===== config.mk =====
export PLATFORM = asap7
export DESIGN_NAME = uart_tx_arbiter
export DESIGN_NICKNAME = d
export VERILOG_FILES = /design/src/rtl/uart_arb_pkg.sv /design/src/rtl/uart_rr_picker.sv /design/src/rtl/uart_tx_arbiter.sv
export SDC_FILE = /design/constraint.sdc
export NUM_CORES = 1
export LEC_CHECK = 0
export ABC_AREA = 0
export BUFFER_PORTS_ARGS = -buffer_cell BUFx2_ASAP7_75t_R
export CAP_MARGIN = 20
export CORE_MARGIN = 3
export CORE_UTILIZATION = 54
export CORNER = WC
export DETAILED_ROUTE_END_ITERATION = 12
export GPL_ROUTABILITY_DRIVEN = 0
export HOLD_SLACK_MARGIN = 3.0
export PLACE_DENSITY = 0.85
export SLEW_MARGIN = 30
export SYNTH_ARGS = -nofsm -noshare
export SYNTH_HDL_FRONTEND = slang
export SYNTH_SLANG_ARGS = --single-unit

===== constraint.sdc =====
# times in ps, capacitances in fF
create_clock -name clk -period 1060 [get_ports clk]
set_input_delay 212 -clock clk [delete_from_list [all_inputs] [get_ports clk]]
set_output_delay 212 -clock clk [all_outputs]
set_load 1 [all_outputs]

===== src/rtl/uart_arb_pkg.sv =====
// Shared types and defaults for the UART transmit arbiter.
// Contents:
//   state_t           - arbiter FSM state encoding
//   DEF_*             - default parameter values
//   rr_wrap()         - modulo-n index step used by the round-robin search
package uart_arb_pkg;

    // Arbiter FSM states
    typedef enum logic [1:0] {
        IDLE      = 2'd0,
        WAIT_BUSY = 2'd1,
        WAIT_DONE = 2'd2
    } state_t;

    // Default parameter values
    localparam int unsigned DEF_NUM_REQ      = 4;
    localparam int unsigned DEF_DATA_BITS    = 8;
    localparam int unsigned DEF_BUSY_TIMEOUT = 16;

    // (base + off) mod n, assuming base < n and 1 <= off <= n.
    // A single conditional subtract keeps this valid for any n, not just powers of 2.
    function automatic int unsigned rr_wrap(input int unsigned base,
                                            input int unsigned off,
                                            input int unsigned n);
        int unsigned sum;
        sum = base + off;
        if (sum >= n) begin
            sum = sum - n;
        end
        return sum;
    endfunction

endpackage : uart_arb_pkg


===== src/rtl/uart_rr_picker.sv =====
// Combinational round-robin picker.
// Searches last+1, last+2, ... (mod NUM_REQ) and returns the first set bit.
// Ports:
//   elig  in  NUM_REQ  eligible requester vector
//   last  in  ID_W     most recently served requester
//   found out 1        at least one requester is eligible
//   idx   out ID_W     chosen requester (0 when found is 0)
module uart_rr_picker
    import uart_arb_pkg::*;
#(
    parameter int unsigned NUM_REQ = DEF_NUM_REQ,
    parameter int unsigned ID_W    = $clog2(NUM_REQ)
) (
    input  logic [NUM_REQ-1:0] elig,
    input  logic [ID_W-1:0]    last,
    output logic               found,
    output logic [ID_W-1:0]    idx
);

    logic [ID_W-1:0] cand;

    // First hit in rotated order wins; last itself is tried at the end of the round
    always_comb begin
        found = 1'b0;
        idx   = '0;
        cand  = '0;
        for (int unsigned i = 1; i <= NUM_REQ; i++) begin
            cand = ID_W'(rr_wrap(32'(last), i, NUM_REQ));
            if (!found && elig[cand]) begin
                found = 1'b1;
                idx   = cand;
            end
        end
    end

endmodule : uart_rr_picker


===== src/rtl/uart_tx_arbiter.sv =====
// Round-robin arbiter sharing one UART transmitter among NUM_REQ byte producers.
// One byte is accepted per grant; the arbiter then drives tx_data/tx_start and
// follows tx_busy until the frame ends. A watchdog abandons a start that the
// transmitter never acknowledges.
// Ports:
//   clk, rst_n   clock, asynchronous active-low reset
//   req_valid    in  NUM_REQ            per-requester byte available
//   req_data     in  NUM_REQ*DATA_BITS  requester i byte at [i*DATA_BITS +: DATA_BITS]
//   req_mask     in  NUM_REQ            requester eligible when 1
//   req_ready    out NUM_REQ            one-hot accept pulse
//   tx_data      out DATA_BITS          byte to transmitter, held until next grant
//   tx_start     out 1                  start pulse to transmitter
//   tx_busy      in  1                  transmitter busy
//   grant_id     out ID_W               current or last granted requester
//   active       out 1                  transaction in flight
//   tx_done      out 1                  frame complete pulse
//   err_timeout  out 1                  watchdog expiry pulse
module uart_tx_arbiter
    import uart_arb_pkg::*;
#(
    parameter int unsigned NUM_REQ      = DEF_NUM_REQ,
    parameter int unsigned DATA_BITS    = DEF_DATA_BITS,
    parameter int unsigned BUSY_TIMEOUT = DEF_BUSY_TIMEOUT,
    parameter int unsigned ID_W         = $clog2(NUM_REQ)
) (
    input  logic                           clk,
    input  logic                           rst_n,
    input  logic [NUM_REQ-1:0]             req_valid,
    input  logic [NUM_REQ*DATA_BITS-1:0]   req_data,
    input  logic [NUM_REQ-1:0]             req_mask,
    output logic [NUM_REQ-1:0]             req_ready,
    output logic [DATA_BITS-1:0]           tx_data,
    output logic                           tx_start,
    input  logic                           tx_busy,
    output logic [ID_W-1:0]                grant_id,
    output logic                           active,
    output logic                           tx_done,
    output logic                           err_timeout
);

    localparam int unsigned WD_W = $clog2(BUSY_TIMEOUT + 1);
    localparam logic [WD_W-1:0] WD_MAX   = {WD_W{1'b1}};
    localparam logic [WD_W-1:0] WD_LIMIT = WD_W'(BUSY_TIMEOUT);
    localparam logic [ID_W-1:0] LAST_RST = ID_W'(NUM_REQ - 1);

    state_t            state;
    logic [ID_W-1:0]   last;
    logic [WD_W-1:0]   wd;
    logic [WD_W-1:0]   wd_inc;
    logic [NUM_REQ-1:0] elig;
    logic              pick_found;
    logic [ID_W-1:0]   pick_idx;

    assign elig = req_valid & req_mask;

    // Watchdog next value, saturating at all-ones instead of wrapping
    assign wd_inc = (wd == WD_MAX) ? wd : wd + WD_W'(1);

    // Rotating-priority search starting after the last served requester
    uart_rr_picker #(
        .NUM_REQ (NUM_REQ),
        .ID_W    (ID_W)
    ) u_picker (
        .elig  (elig),
        .last  (last),
        .found (pick_found),
        .idx   (pick_idx)
    );

    // FSM, watchdog and all output registers
    always_ff @(posedge clk or negedge rst_n) begin
        if (!rst_n) begin
            state       <= IDLE;
            last        <= LAST_RST;
            wd          <= '0;
            req_ready   <= '0;
            tx_data     <= '0;
            tx_start    <= 1'b0;
            grant_id    <= '0;
            active      <= 1'b0;
            tx_done     <= 1'b0;
            err_timeout <= 1'b0;
        end else begin
            // Pulse outputs default low every cycle
            req_ready   <= '0;
            tx_start    <= 1'b0;
            tx_done     <= 1'b0;
            err_timeout <= 1'b0;

            case (state)
                IDLE: begin
                    if (pick_found) begin
                        grant_id  <= pick_idx;
                        tx_data   <= req_data[32'(pick_idx) * DATA_BITS +: DATA_BITS];
                        req_ready <= NUM_REQ'(1) << pick_idx;
                        tx_start  <= 1'b1;
                        wd        <= '0;
                        active    <= 1'b1;
                        state     <= WAIT_BUSY;
                    end
                end

                WAIT_BUSY: begin
                    wd <= wd_inc;
                    if (tx_busy) begin
                        state <= WAIT_DONE;
                    end else if (wd_inc == WD_LIMIT) begin
                        // Transmitter never acknowledged: drop the byte and move on
                        err_timeout <= 1'b1;
                        last        <= grant_id;
                        active      <= 1'b0;
                        state       <= IDLE;
                    end
                end

                WAIT_DONE: begin
                    if (!tx_busy) begin
                        tx_done <= 1'b1;
                        last    <= grant_id;
                        active  <= 1'b0;
                        state   <= IDLE;
                    end
                end

                default: begin
                    active <= 1'b0;
                    state  <= IDLE;
                end
            endcase
        end
    end

endmodule : uart_tx_arbiter


======== After elaboration in Yosys (flattened, before gate mapping) ========
Cells that the tools add are included.
W data, S select, Z words.
storage, ports and cells
  register bits ........................... 27
  bits of input ports ..................... 43
  output and inout port bits .............. 18
  word-level logic and storage cells ...... 99
operators by class
  add/sub/neg operators ................... 9
  magnitude comparators ................... 8
  equal/unequal tests ..................... 9
  shift-type cells ........................ 2
  muxes and demuxes ....................... 46
  bitwise operators ....................... 1
  reduce and logical (&&, ||, !) cells .... 14
operators by type and width
  operator               count
  $shiftx A32 B6 Y8      1
  $mux W2                15
  $mux W1                19
  $lt A2 B3 Y1 const B   4
  $eq A5 B5 Y1 const B   2
  $mux W5                2
  $pmux W5 S2            1
  $ge A3 B3 Y1 const B   3
  $bmux W1 S2            4
  $mux W4                2
  $ne A2 B2 Y1 const B   4
  $reduce_and A4 Y1      2
  $sub A2 B1 Y2 const B  4
  $add A2 B2 Y3 const B  2
  $pmux W2 S3            1
  $add A5 B1 Y5 const B  1
  $add A2 B3 Y4 const B  1
  $and A4 B4 Y4          1
  $ge A4 B3 Y1 const B   1
  $pmux W2 S2            1
  $reduce_and A2 Y1      2
  $reduce_bool A2 Y1     2
  $shl A1 B2 Y4 const A  1
  $add A2 B1 Y3 const B  1
  8 further kinds        12

======== Longest topological paths before layout ========
Gate-level depths: netlist (run 1).
  word-level depth ........................ 18
  depth in mapped cells ................... 8
  depth with buffers taken out ............ 7

======== By module ========
Synthesis (run 1) repeated with hierarchy kept, for this count alone.
second synthesis, totals
  cells, all modules ...................... 175
  area, all modules ....................... 23.853 um2
by module, submodules not included
  module           instances  cells an instance  area an instance (um2)  seq. area each (um2)
  uart_tx_arbiter  1          159                22.512                  10.235
  uart_rr_picker   1          16                 1.341                   0.000

======== Worst setup path after synthesis (run 1) ========
Ideal clock, no wire load.
  kind .................................... input -> register
  from .................................... in req_valid[2]
  to ...................................... reg tx_data[7]
  setup time .............................. 13.1 ps
  data arrival time ....................... 488.8 ps
  required time ........................... 1,046.9 ps
  slack ................................... 558.1 ps
  stages .................................. 7
  path buffers ............................ 1
  cells stage by stage .................... AND2x2 -> OA211x2 -> OA21x2 -> BUFx3 -> AND2x2 -> AO21x1 -> AO221x1
on the way
  cells in the longest elaborated chain, start to end .. 14
  elaborated cells on any way between the ends .. 25
  classes of those cells .................. shift (1); mux (16); bitwise (1); reduce/logical (7)
ends and longest elaborated chain
  what                                                    RTL line               RTL
  start: declaration                                      uart_tx_arbiter.sv:28  input logic [NUM_REQ-1:0] req_valid,
  $and A4 B4 Y4 (*)                                       uart_tx_arbiter.sv:54  assign elig = req_valid & req_mask;
  $bmux W1 S2                                             uart_rr_picker.sv:29   if (!found && elig[cand]) begin
  $mux W1 (implied by the code)                           uart_rr_picker.sv:29
  $mux W1                                                 uart_rr_picker.sv:29
  $logic_not A1 Y1                                        uart_rr_picker.sv:29
  $logic_and A1 B1 Y1                                     uart_rr_picker.sv:29
  $mux W1                                                 uart_rr_picker.sv:29
  $logic_not A1 Y1                                        uart_rr_picker.sv:29
  $logic_and A1 B1 Y1                                     uart_rr_picker.sv:29
  $mux W1                                                 uart_rr_picker.sv:29
  $logic_not A1 Y1                                        uart_rr_picker.sv:29
  $logic_and A1 B1 Y1                                     uart_rr_picker.sv:29
  $mux W2 or $mux W1 (tied branches)                      uart_rr_picker.sv:29
  $shiftx A32 B6 Y8 or $reduce_and A2 Y1 (tied branches)  --
  end signal: assignment                                  uart_tx_arbiter.sv:94  tx_data <= req_data[32'(pick_idx) * DATA_BITS +: DATA_BITS];
  end: declaration                                        uart_tx_arbiter.sv:32  output logic [DATA_BITS-1:0] tx_data,
Every way passes the cells marked *; elsewhere a longest branch is shown, timed or not. The select of a mux whose other input is x is not followed.
A chain may end at the register's enable or synchronous reset.

======== Worst setup path after layout (run 1) ========
  from .................................... in req_valid[1]
  to ...................................... reg tx_data[5]
Same word-level chain as after synthesis.

==> results.cfg, run 1 <==
[run]
drv_cap = 0

[routing]
drt_wl_total_microns = 591
routed-via-count = 1834
viasPerCell = 6.11
ant_nets = 0
drt_iter0_markers = 25
wire_per_inst_microns = 1.97
drtPass1Iterations = 4
post-route-drc-count = 0

[floorplan]
io_pins = 61
die_w_microns = 12.6
core_sq_um = 40.6
initial_core_util_pct = 57.8
row_count = 23
dieArea_sq_um = 159
die_y_microns = 12.6

[timing]
finalCritPeriodShare_pct = 46.8
finalSetupViolCount = 0
fmax_mhz = 2020
fin_crit_ps = 496
tightest_slew_ps = 192
hold_viol_final = 0
whs_ps = 84.8
fin_worst_skew_ps = 7.94
maxSlewHeadroom_pct = 39.9
rsz0062_at_grt = no
setup_tns_ps = 0
slew_violations = 0

[setup_path]
startpoint_type = input pin
crit_type = in -> reg
crit_path_end_kind = flip-flop
worstReg2RegEnd = tx_data[5]
crit_end = tx_data[5]
reg2reg_depth = 6
r2r-start = last[0]
critPathRequiredTime_ps = 1112
cp.arrival_ps = 547
reg2reg_slack_ps = 599
cp-startpoint = req_valid[1]
crit_path_max_fanout = 19

[clock_tree]
clkTransAtPathRegs_ps = 74
clock_path_buffers = 2
hold_buffers = 0
h-tree-depth = 1
cts_buffers = 3
clock-sinks = 27
cts_repair_resize_count = 0
postCtsSetupRepairBufs = 0
root_buffer = BUFx2
cts_tree = built
clkLatencyLatePin_ps = 78

[pwr]
p_leak_nw = 283
vdd_drop_max_uv = 1400
power_density_mw_per_mm2 = 3780

[grt]
grt_pass1_wl_microns = 910
grt_overflow = 0
track_usage_pct = 4.49
grt_max_degree = 28
grt_pass1_vias = 1740

[cells_and_area]
multi_input_area_sq_um = 11.2
fin_nets = 298
layout_commonest_cell = BUFx2
diodes = 0
fillers = 223
syn_to_final_growth_pct = 27.7
layout-drive-gt1-share_pct = 45.7
final_cell_mix = BUFx2 (63), AND2x2 (31), INVx1 (27), DFFASRHQNx1 (27), TIEHIx1 (27)
seq_area_sq_um = 10.2
utilization_pct = 73.8

[synth]
syn_avg_cell_area_sq_um = 0.136
yosys_warnings = 1
netlist_area_sq_um = 23.5
ys_ff_latch = 27
syn_inst = 173
synth-seq-area-share_pct = 43.6
synthFlopType = DFFASRHQNx1
yosys.cell_types.count = 27
synthArstFlopShare_pct = 100

[place]
port_buffers = 60
dp_hpwl_microns = 502

[status]
outcome = completed

[hold_path]
hold_path.class = reg -> reg
-- cell families after synthesis --
| logic type | synth area share, % |
|---|---|
| simple gates | 22.8 |
| compound gates | 24.4 |
| buf+inv | 8.27 |
| flops | 43.6 |
| xor+xnor | 0.684 |
| other cells | 0.186 |
-- area by class of cell --
class                      instances  share of cell area (%)
sequential                        27                    34.2
tap                               46                    4.48
clock buffer                       3                   0.730
clock inverter                     1                   0.292
tie                               27                    3.94
inverter                          28                    4.24
multi-input combinational        108                    37.5
timing repair buffer              60                    14.6
-- worst max-delay path: stages --
cell and delay (ps):
BUFx2 31, NAND3x1 23, OA211x2 64, OAI21x1 93
AND2x2 61, OA21x2 31, AO221x1 29
-- Yosys cell counts, types with 4 or more instances --
library cell,number,area [sq um]
AND2x2,31,2.71
DFFASRHQNx1,27,10.2
INVx1,27,1.18
AO21x1,14,1.22
OA21x2,14,1.43
AO221x1,9,1.31
BUFx2,8,0.583
NAND2x1,8,0.700
OAI21x1,6,0.700
AND3x1,4,0.350
NOR2x1,4,0.350
-- stage by stage --
step	total power, mW	setup slack (ps)	std cells	area [sq um]
after floorplan	0.0910	558	199	24.6
after global placement	0.104	483	296	29.6
after detailed placement	0.105	480	296	29.6
after CTS	0.114	565	300	29.9
after global routing	0.119	559	300	29.9
final	0.113	564	300	29.9
-- where the power goes --
part	internal [mW]	switching, mW
clock	0.00274	0.00740
sequential	0.0347	0.00742
combinational	0.0317	0.0291
total	0.0691	0.0439
-- worst min path at each step --
stage,slack [ps],to,from,cells past startpoint
2_1_floorplan,81,grant_id[1],grant_id[1],1
3_3_place_gp,85,grant_id[1],grant_id[1],1
3_5_place_dp,87,grant_id[1],grant_id[1],1
4_1_cts,85,grant_id[1],grant_id[1],1
5_1_grt,88,grant_id[1],grant_id[1],1
6_report,85,grant_id[1],grant_id[1],1
-- registers in the layout (all words and copies together), names as in the netlist --
signal	cells
grant_id	2
req_ready	4
tx_data	8
wd	5
last	2
err_timeout	1
tx_start	1
tx_done	1
state	2
active	1
-- layer usage --
layer | vias to the layer above | track usage, % | wire (microns)
M7 | - | 0 | 0
M6 | 0 | 0 | 0
M5 | 0 | 4.24 | 91
M4 | 60 | 2.45 | 75
M3 | 122 | 8.57 | 268
M2 | 945 | 7.04 | 156
M1 | 707 | - | -
No activity file was read; power rests on OpenSTA's default activity.
==> run 2, diff against run 1 <==
Settings changed: ABC_AREA 0 to 1, PLACE_DENSITY 0.85 to 0.81.
Clock period 1060 ps to 500 ps, I/O delays scaled along.
==> run 2 against run 1 <==
  * Wire length grew 33%
  * Critical endpoint unchanged
  * The flow now finishes with violations (setup timing)
  * Synthesized cell count grew 47%
  * First-iteration DRC count shrank 16%
  * Non-clock buffer count grew 45
  * Design area grew 47%
  * Cell count grew 45%
  * Flip-flop and latch count is the same
  * Count of clock-buffer cells in the layout grew 1
  * Critical path depth grew 4
  * Die area grew 20%
==> results.cfg, run 2 <==
[status]
outcome = finished, violations left
violations = setup timing

[routing]
dr_wl_m3_microns = 340
wl_m2_microns = 253
drtPass1Iterations = 4
wire_per_inst_microns = 1.80
routed-via-count = 2585
drt_wl_total_microns = 786
ant_nets = 0
dr_wl_m4_microns = 151
drt_iter0_markers = 21
post-route-drc-count = 0
viasPerCell = 5.93

[timing]
tightest_slew_ps = 187
fmax_mhz = 1920
fin_crit_ps = 522
finalCritPeriodShare_pct = 104
rsz0062_at_grt = yes
slew_violations = 0
maxSlewHeadroom_pct = 41.7
fin_ws_ps = -21.8
fin_worst_skew_ps = 10.6
finalSetupViolCount = 11
hold_viol_final = 0

[setup_path]
crit_path_end_kind = flip-flop
worst_path_max_delay_cell = DFFASRHQNx1
critPathBufInv = 3
critPathRequiredTime_ps = 555
r2r-start = last[0]
reg2reg_depth = 11
startpoint_type = flip-flop
path_delay_family = simple AND/OR/NAND/NOR gates
reg2reg_slack_ps = -22
cp.arrival_ps = 577
worstPathCellList = BUFx3 > AOI21x1 > BUFx2 > OAI21x1 > NAND2x1 > NAND2x2 > NAND2x2 > BUFx6f > AND3x1 > OAI21x1 > NAND2x2
crit_type = reg -> reg
critical-path-max-stage-delay_ps = 119
worstReg2RegEnd = tx_data[5]
crit_path_max_fanout = 8
cpMostUsedCell = NAND2x2

[place]
dp_hpwl_microns = 649
pre_cts_slack_ps = -21.5
port_buffers = 60
place_area_sq_um = 41.8
placed_cells = 421

[synth]
syn_inst = 255
synthTopCellsByArea = DFFASRHQNx1 (31%), OAI21x1 (10%), AOI21x1 (7.8%)
yosys_warnings = 1
synth-seq-area-share_pct = 31.2
synth.most_common_cell = INVx1
ys_ff_latch = 27
synthArstFlopShare_pct = 100
synthTopCellsByCount = INVx1 (34), NAND2x1 (28), OAI21x1 (28)
syn_avg_cell_area_sq_um = 0.129
yosysTopAreaCell = DFFASRHQNx1
netlist_area_sq_um = 32.8
synthFlopType = DFFASRHQNx1
synth_top_area_share_pct = 31.2
yosys.cell_types.count = 31

[cells_and_area]
fin_nets = 426
final_area_sq_um = 44.0
diodes = 0
fin_cells = 436
layout_commonest_cell = BUFx2
layout-drive-gt1-share_pct = 40.3
final_cell_mix = BUFx2 (86), INVx1 (34), NAND2x1 (28), OAI21x1 (28)
largest_register_ffs = 8
regMostFlops = tx_data
syn_to_final_growth_pct = 34.0
reg_top3 = tx_data (8), wd (5), req_ready (4)

[clock_tree]
clkLatencyLatePin_ps = 79
root_buffer = BUFx2
cts_buffers = 3
clkTransAtPathRegs_ps = 79
clock_path_buffers = 2
h-tree-depth = 1
cts_tree = built
clock-sinks = 27

[run]
drv_cap = 0

[grt]
grt_pass1_wl_mm = 1.19
grt_max_degree = 28
grt_pass1_vias = 2452
grt_overflow = 0
track_usage_pct = 4.77

[floorplan]
dieArea_sq_um = 190
die_y_microns = 13.8
initial_core_util_pct = 58.3
die_w_microns = 13.8
io_pins = 61
core_sq_um = 56.3
row_count = 27

[hold_path]
hold_path.class = in -> async
==> run 2: metal layers <==
metal  part of all wire, %  global-route usage [%]
M6                       0                       0
M4                      19                    5.00
M5                     5.1                    1.52
M3                      43                    8.38
M7                       0                       0
M2                      32                    8.78
==> run 2: cell type report <==
cell class,instances,area [sq um]
clock buffer,4,0.423
fill,310,12.3
inverter,38,1.79
multi-input combinational,181,20.3
sequential,27,10.2
tap,54,1.57
tie,27,1.18
timing repair buffer,105,8.50
==> run 2: per-stage QoR <==
step | setup TNS, ps | util, % | hold WS (ps)
global route | -430 | 78.1 | 34.8
global placement | -97.4 | 74.3 | 100
finish | -161 | 78.1 | 36.5
detailed placement | -195 | 74.3 | 103
floorplan | -105 | - | 57.2
CTS | -169 | 75.7 | 36.9
==> run 2: timing repair <==
item                                   in CTS  in global routing
endpoints found under the hold margin       0                  0
setup endpoints to repair                  14                 14
resized for setup                           5                 14
setup buffers                               2                  6
cloned                                      1                  2
pin swaps                                   6                 17
hold buffers                                0                  0
==> run 2: worst max-delay path by stage <==
stage | startpoint | to | slack [ps] | depth (start not counted)
finish | last[0] | tx_data[5] | -22 | 11
global route | last[0] | tx_data[5] | -43 | 12
detailed placement | last[0] | tx_data[1] | -21 | 11
CTS | last[0] | tx_data[4] | -19 | 12
floorplan | last[0] | tx_data[0] | -13 | 13
global placement | last[0] | tx_data[6] | -12 | 12
==> run 2: logic make-up (layout without fill, tap and decap cells) <==
| logic type | Yosys count | in the layout | share of synthesized area [%] |
|---|---|---|---|
| AND/OR/NAND/NOR | 111 | 113 | 35.7 |
| AO/OA/AOI/OAI | 65 | 65 | 22.4 |
| buffers and inverters | 48 | 147 | 9.16 |
| flip-flops | 27 | 27 | 31.2 |
| XOR/XNOR | 3 | 3 | 1.47 |
| other | 1 | 27 | 0.133 |
==> run 2: worst reg2reg max path, delay by kind of cell (launching register included) <==
kind                   cells  stage delay (ps)
and+or+nand+nor            5              157
AOI/OAI and AO/OA          3               81
DFF                        1              119
buffers and inverters      3              144
Power of run 2 is left out: the tool's default activity adds up to more than one toggle a clock period on the data nets, which glitch-free logic cannot reach.
==> run 3, diff against run 2 <==
Clock period 500 ps to 560 ps, I/O delays scaled along.
==> run 3 against run 2 <==
  * The flow now finishes without violations
  * First-iteration DRC count grew 130%
  * Highest routed layer unchanged
  * Core utilization is 4.5 points lower
  * Count of clock-buffer cells in the layout unchanged
  * Largest cell class unchanged
  * Cell count decreased by 4.8%
  * Global-route usage barely moved
  * Critical path depth grew 1
  * Worst hold slack improved by 12 ps
==> results.cfg, run 3 (synthesized netlist as in run 2, its figures left out) <==
[timing]
fmax_mhz = 1850
maxSlewHeadroom_pct = 41.5
tightest_slew_ps = 187
hold_viol_final = 0
fin_ws_ps = 19.1
finalSetupViolCount = 0
finalCritPeriodShare_pct = 96.6
slew_violations = 0
fin_worst_skew_ps = 8.68
fin_crit_ps = 541

[floorplan]
io_pins = 61
row_count = 27
die_y_microns = 13.8
core_sq_um = 56.3
dieArea_sq_um = 190
die_w_microns = 13.8
initial_core_util_pct = 58.3

[setup_path]
crit_path_end_kind = flip-flop
critPathRequiredTime_ps = 611
reg2reg_slack_ps = 19
worstReg2RegEnd = tx_data[0]
startpoint_type = flip-flop
worstPathCellList = BUFx6f > BUFx3 > XOR2x2 > OAI21x1 > NAND2x1 > AND2x2 > NAND2x2 > INVx4 > OAI21x1 > NAND2x1 > AOI21x1 > NAND2x2
crit_type = reg -> reg
critical-path-max-stage-delay_ps = 114
cp.arrival_ps = 592
worst_path_max_delay_cell = DFFASRHQNx1
cp-startpoint = last[0]
r2r-start = last[0]
reg2reg_depth = 12
crit_path_max_fanout = 8

[grt]
grt_pass1_wl_mm = 1.18
grt_pass1_vias = 2351
grt_max_degree = 28
grt_overflow = 0
track_usage_pct = 4.77

[clock_tree]
clock-sinks = 27
clkTransAtPathRegs_ps = 72
root_buffer = BUFx2
cts_tree = built
clock_path_buffers = 2
clkLatencyLatePin_ps = 76
cts_buffers = 3
hold_buffers = 0
h-tree-depth = 1

[routing]
dr_wl_m4_microns = 140
viasPerCell = 5.94
wl_m2_microns = 257
routed-via-count = 2464
wire_per_inst_microns = 1.89
drt_iter0_markers = 49
ant_nets = 0
drtPass1Iterations = 4
drt_wl_total_microns = 784
post-route-drc-count = 0
dr_wl_m3_microns = 338

[cells_and_area]
layout_commonest_cell = BUFx2
fin_nets = 405
syn_to_final_growth_pct = 26.4
diodes = 0
reg_top3 = tx_data (8), wd (5), req_ready (4)
final_cell_mix = BUFx2 (78), INVx1 (33), NAND2x1 (28), OAI21x1 (28)
layout-drive-gt1-share_pct = 36.0
largest_register_ffs = 8
regMostFlops = tx_data

[hold_path]
holdPathStages = 2
hold_end = state[1]
min_from = tx_busy
hold_path.class = in -> reg

[run]
drv_cap = 0

[place]
pre_cts_slack_ps = 2.23
port_buffers = 60
dp_hpwl_microns = 653

[status]
outcome = completed
run 3: cell types whose count changed in the layout (fill, tap and decap cells not counted), moves of 2 or more:
cell | before | now
NOR2x2 | 5 | 3
BUFx2 | 86 | 78
NOR2x1 | 25 | 27
INVx2 | 1 | 4
BUFx3 | 15 | 5
BUFx6f | 6 | 3
run 3: critical path: cells and delay by family (launching register included):
| kind | cells | cell delay, ps |
|---|---|---|
| AND/OR/NAND/NOR | 5 | 154 |
| buffers and inverters | 3 | 114 |
| flip-flops | 1 | 114 |
| AO/OA/AOI/OAI | 3 | 68 |
| XOR/XNOR | 1 | 60 |
run 3: final cells by class:
| cell class | instances | area [sq um] |
|---|---|---|
| clock buffers | 4 | 0.423 |
| fillers | 311 | 14.8 |
| inverters | 38 | 1.76 |
| multi-input cells | 181 | 19.8 |
| flip-flops and latches | 27 | 10.2 |
| well taps | 54 | 1.57 |
| tie cells | 27 | 1.18 |
| repair buffers | 84 | 6.46 |
run 3: timing repair:
item                                    CTS  global route
cloned                                    0             3
setup buffers                             1            10
endpoints found under the setup margin    6            13
resized for setup                         0             8
pin swaps                                 1             6
run 3: worst max-delay path by stage:
stage | end | cells past startpoint | slack, ps
floorplan | tx_data[5] | 13 | 41
global placement | tx_data[6] | 11 | 12
detailed placement | tx_data[6] | 11 | 2
CTS | tx_data[7] | 11 | 4
global route | tx_data[1] | 12 | -6
finish | tx_data[0] | 12 | 19
run 3: through the flow:
| stage | cells | area [sq um] | util [%] | hold slack, ps | setup TNS (ps) |
|---|---|---|---|---|---|
| 2_1_floorplan | 281 | 33.9 | - | 69.2 | 0 |
| 3_3_place_gp | 397 | 39.7 | 70.5 | 100 | 0 |
| 4_1_cts | 402 | 40.2 | 71.4 | 48.0 | 0 |
| 3_5_place_dp | 397 | 39.7 | 70.5 | 100 | 0 |
| 5_1_grt | 415 | 41.5 | 73.6 | 44.1 | -27.5 |
| 6_report | 415 | 41.5 | 73.6 | 48.8 | 0 |
run 3: per-layer routing:
metal	GRT usage, %	part of all wire [%]
M3	8.32	43
M5	1.94	6.0
M4	4.33	18
M7	0	0
M2	9.07	33
M6	0	0
Power of run 3 is left out for the same reason.
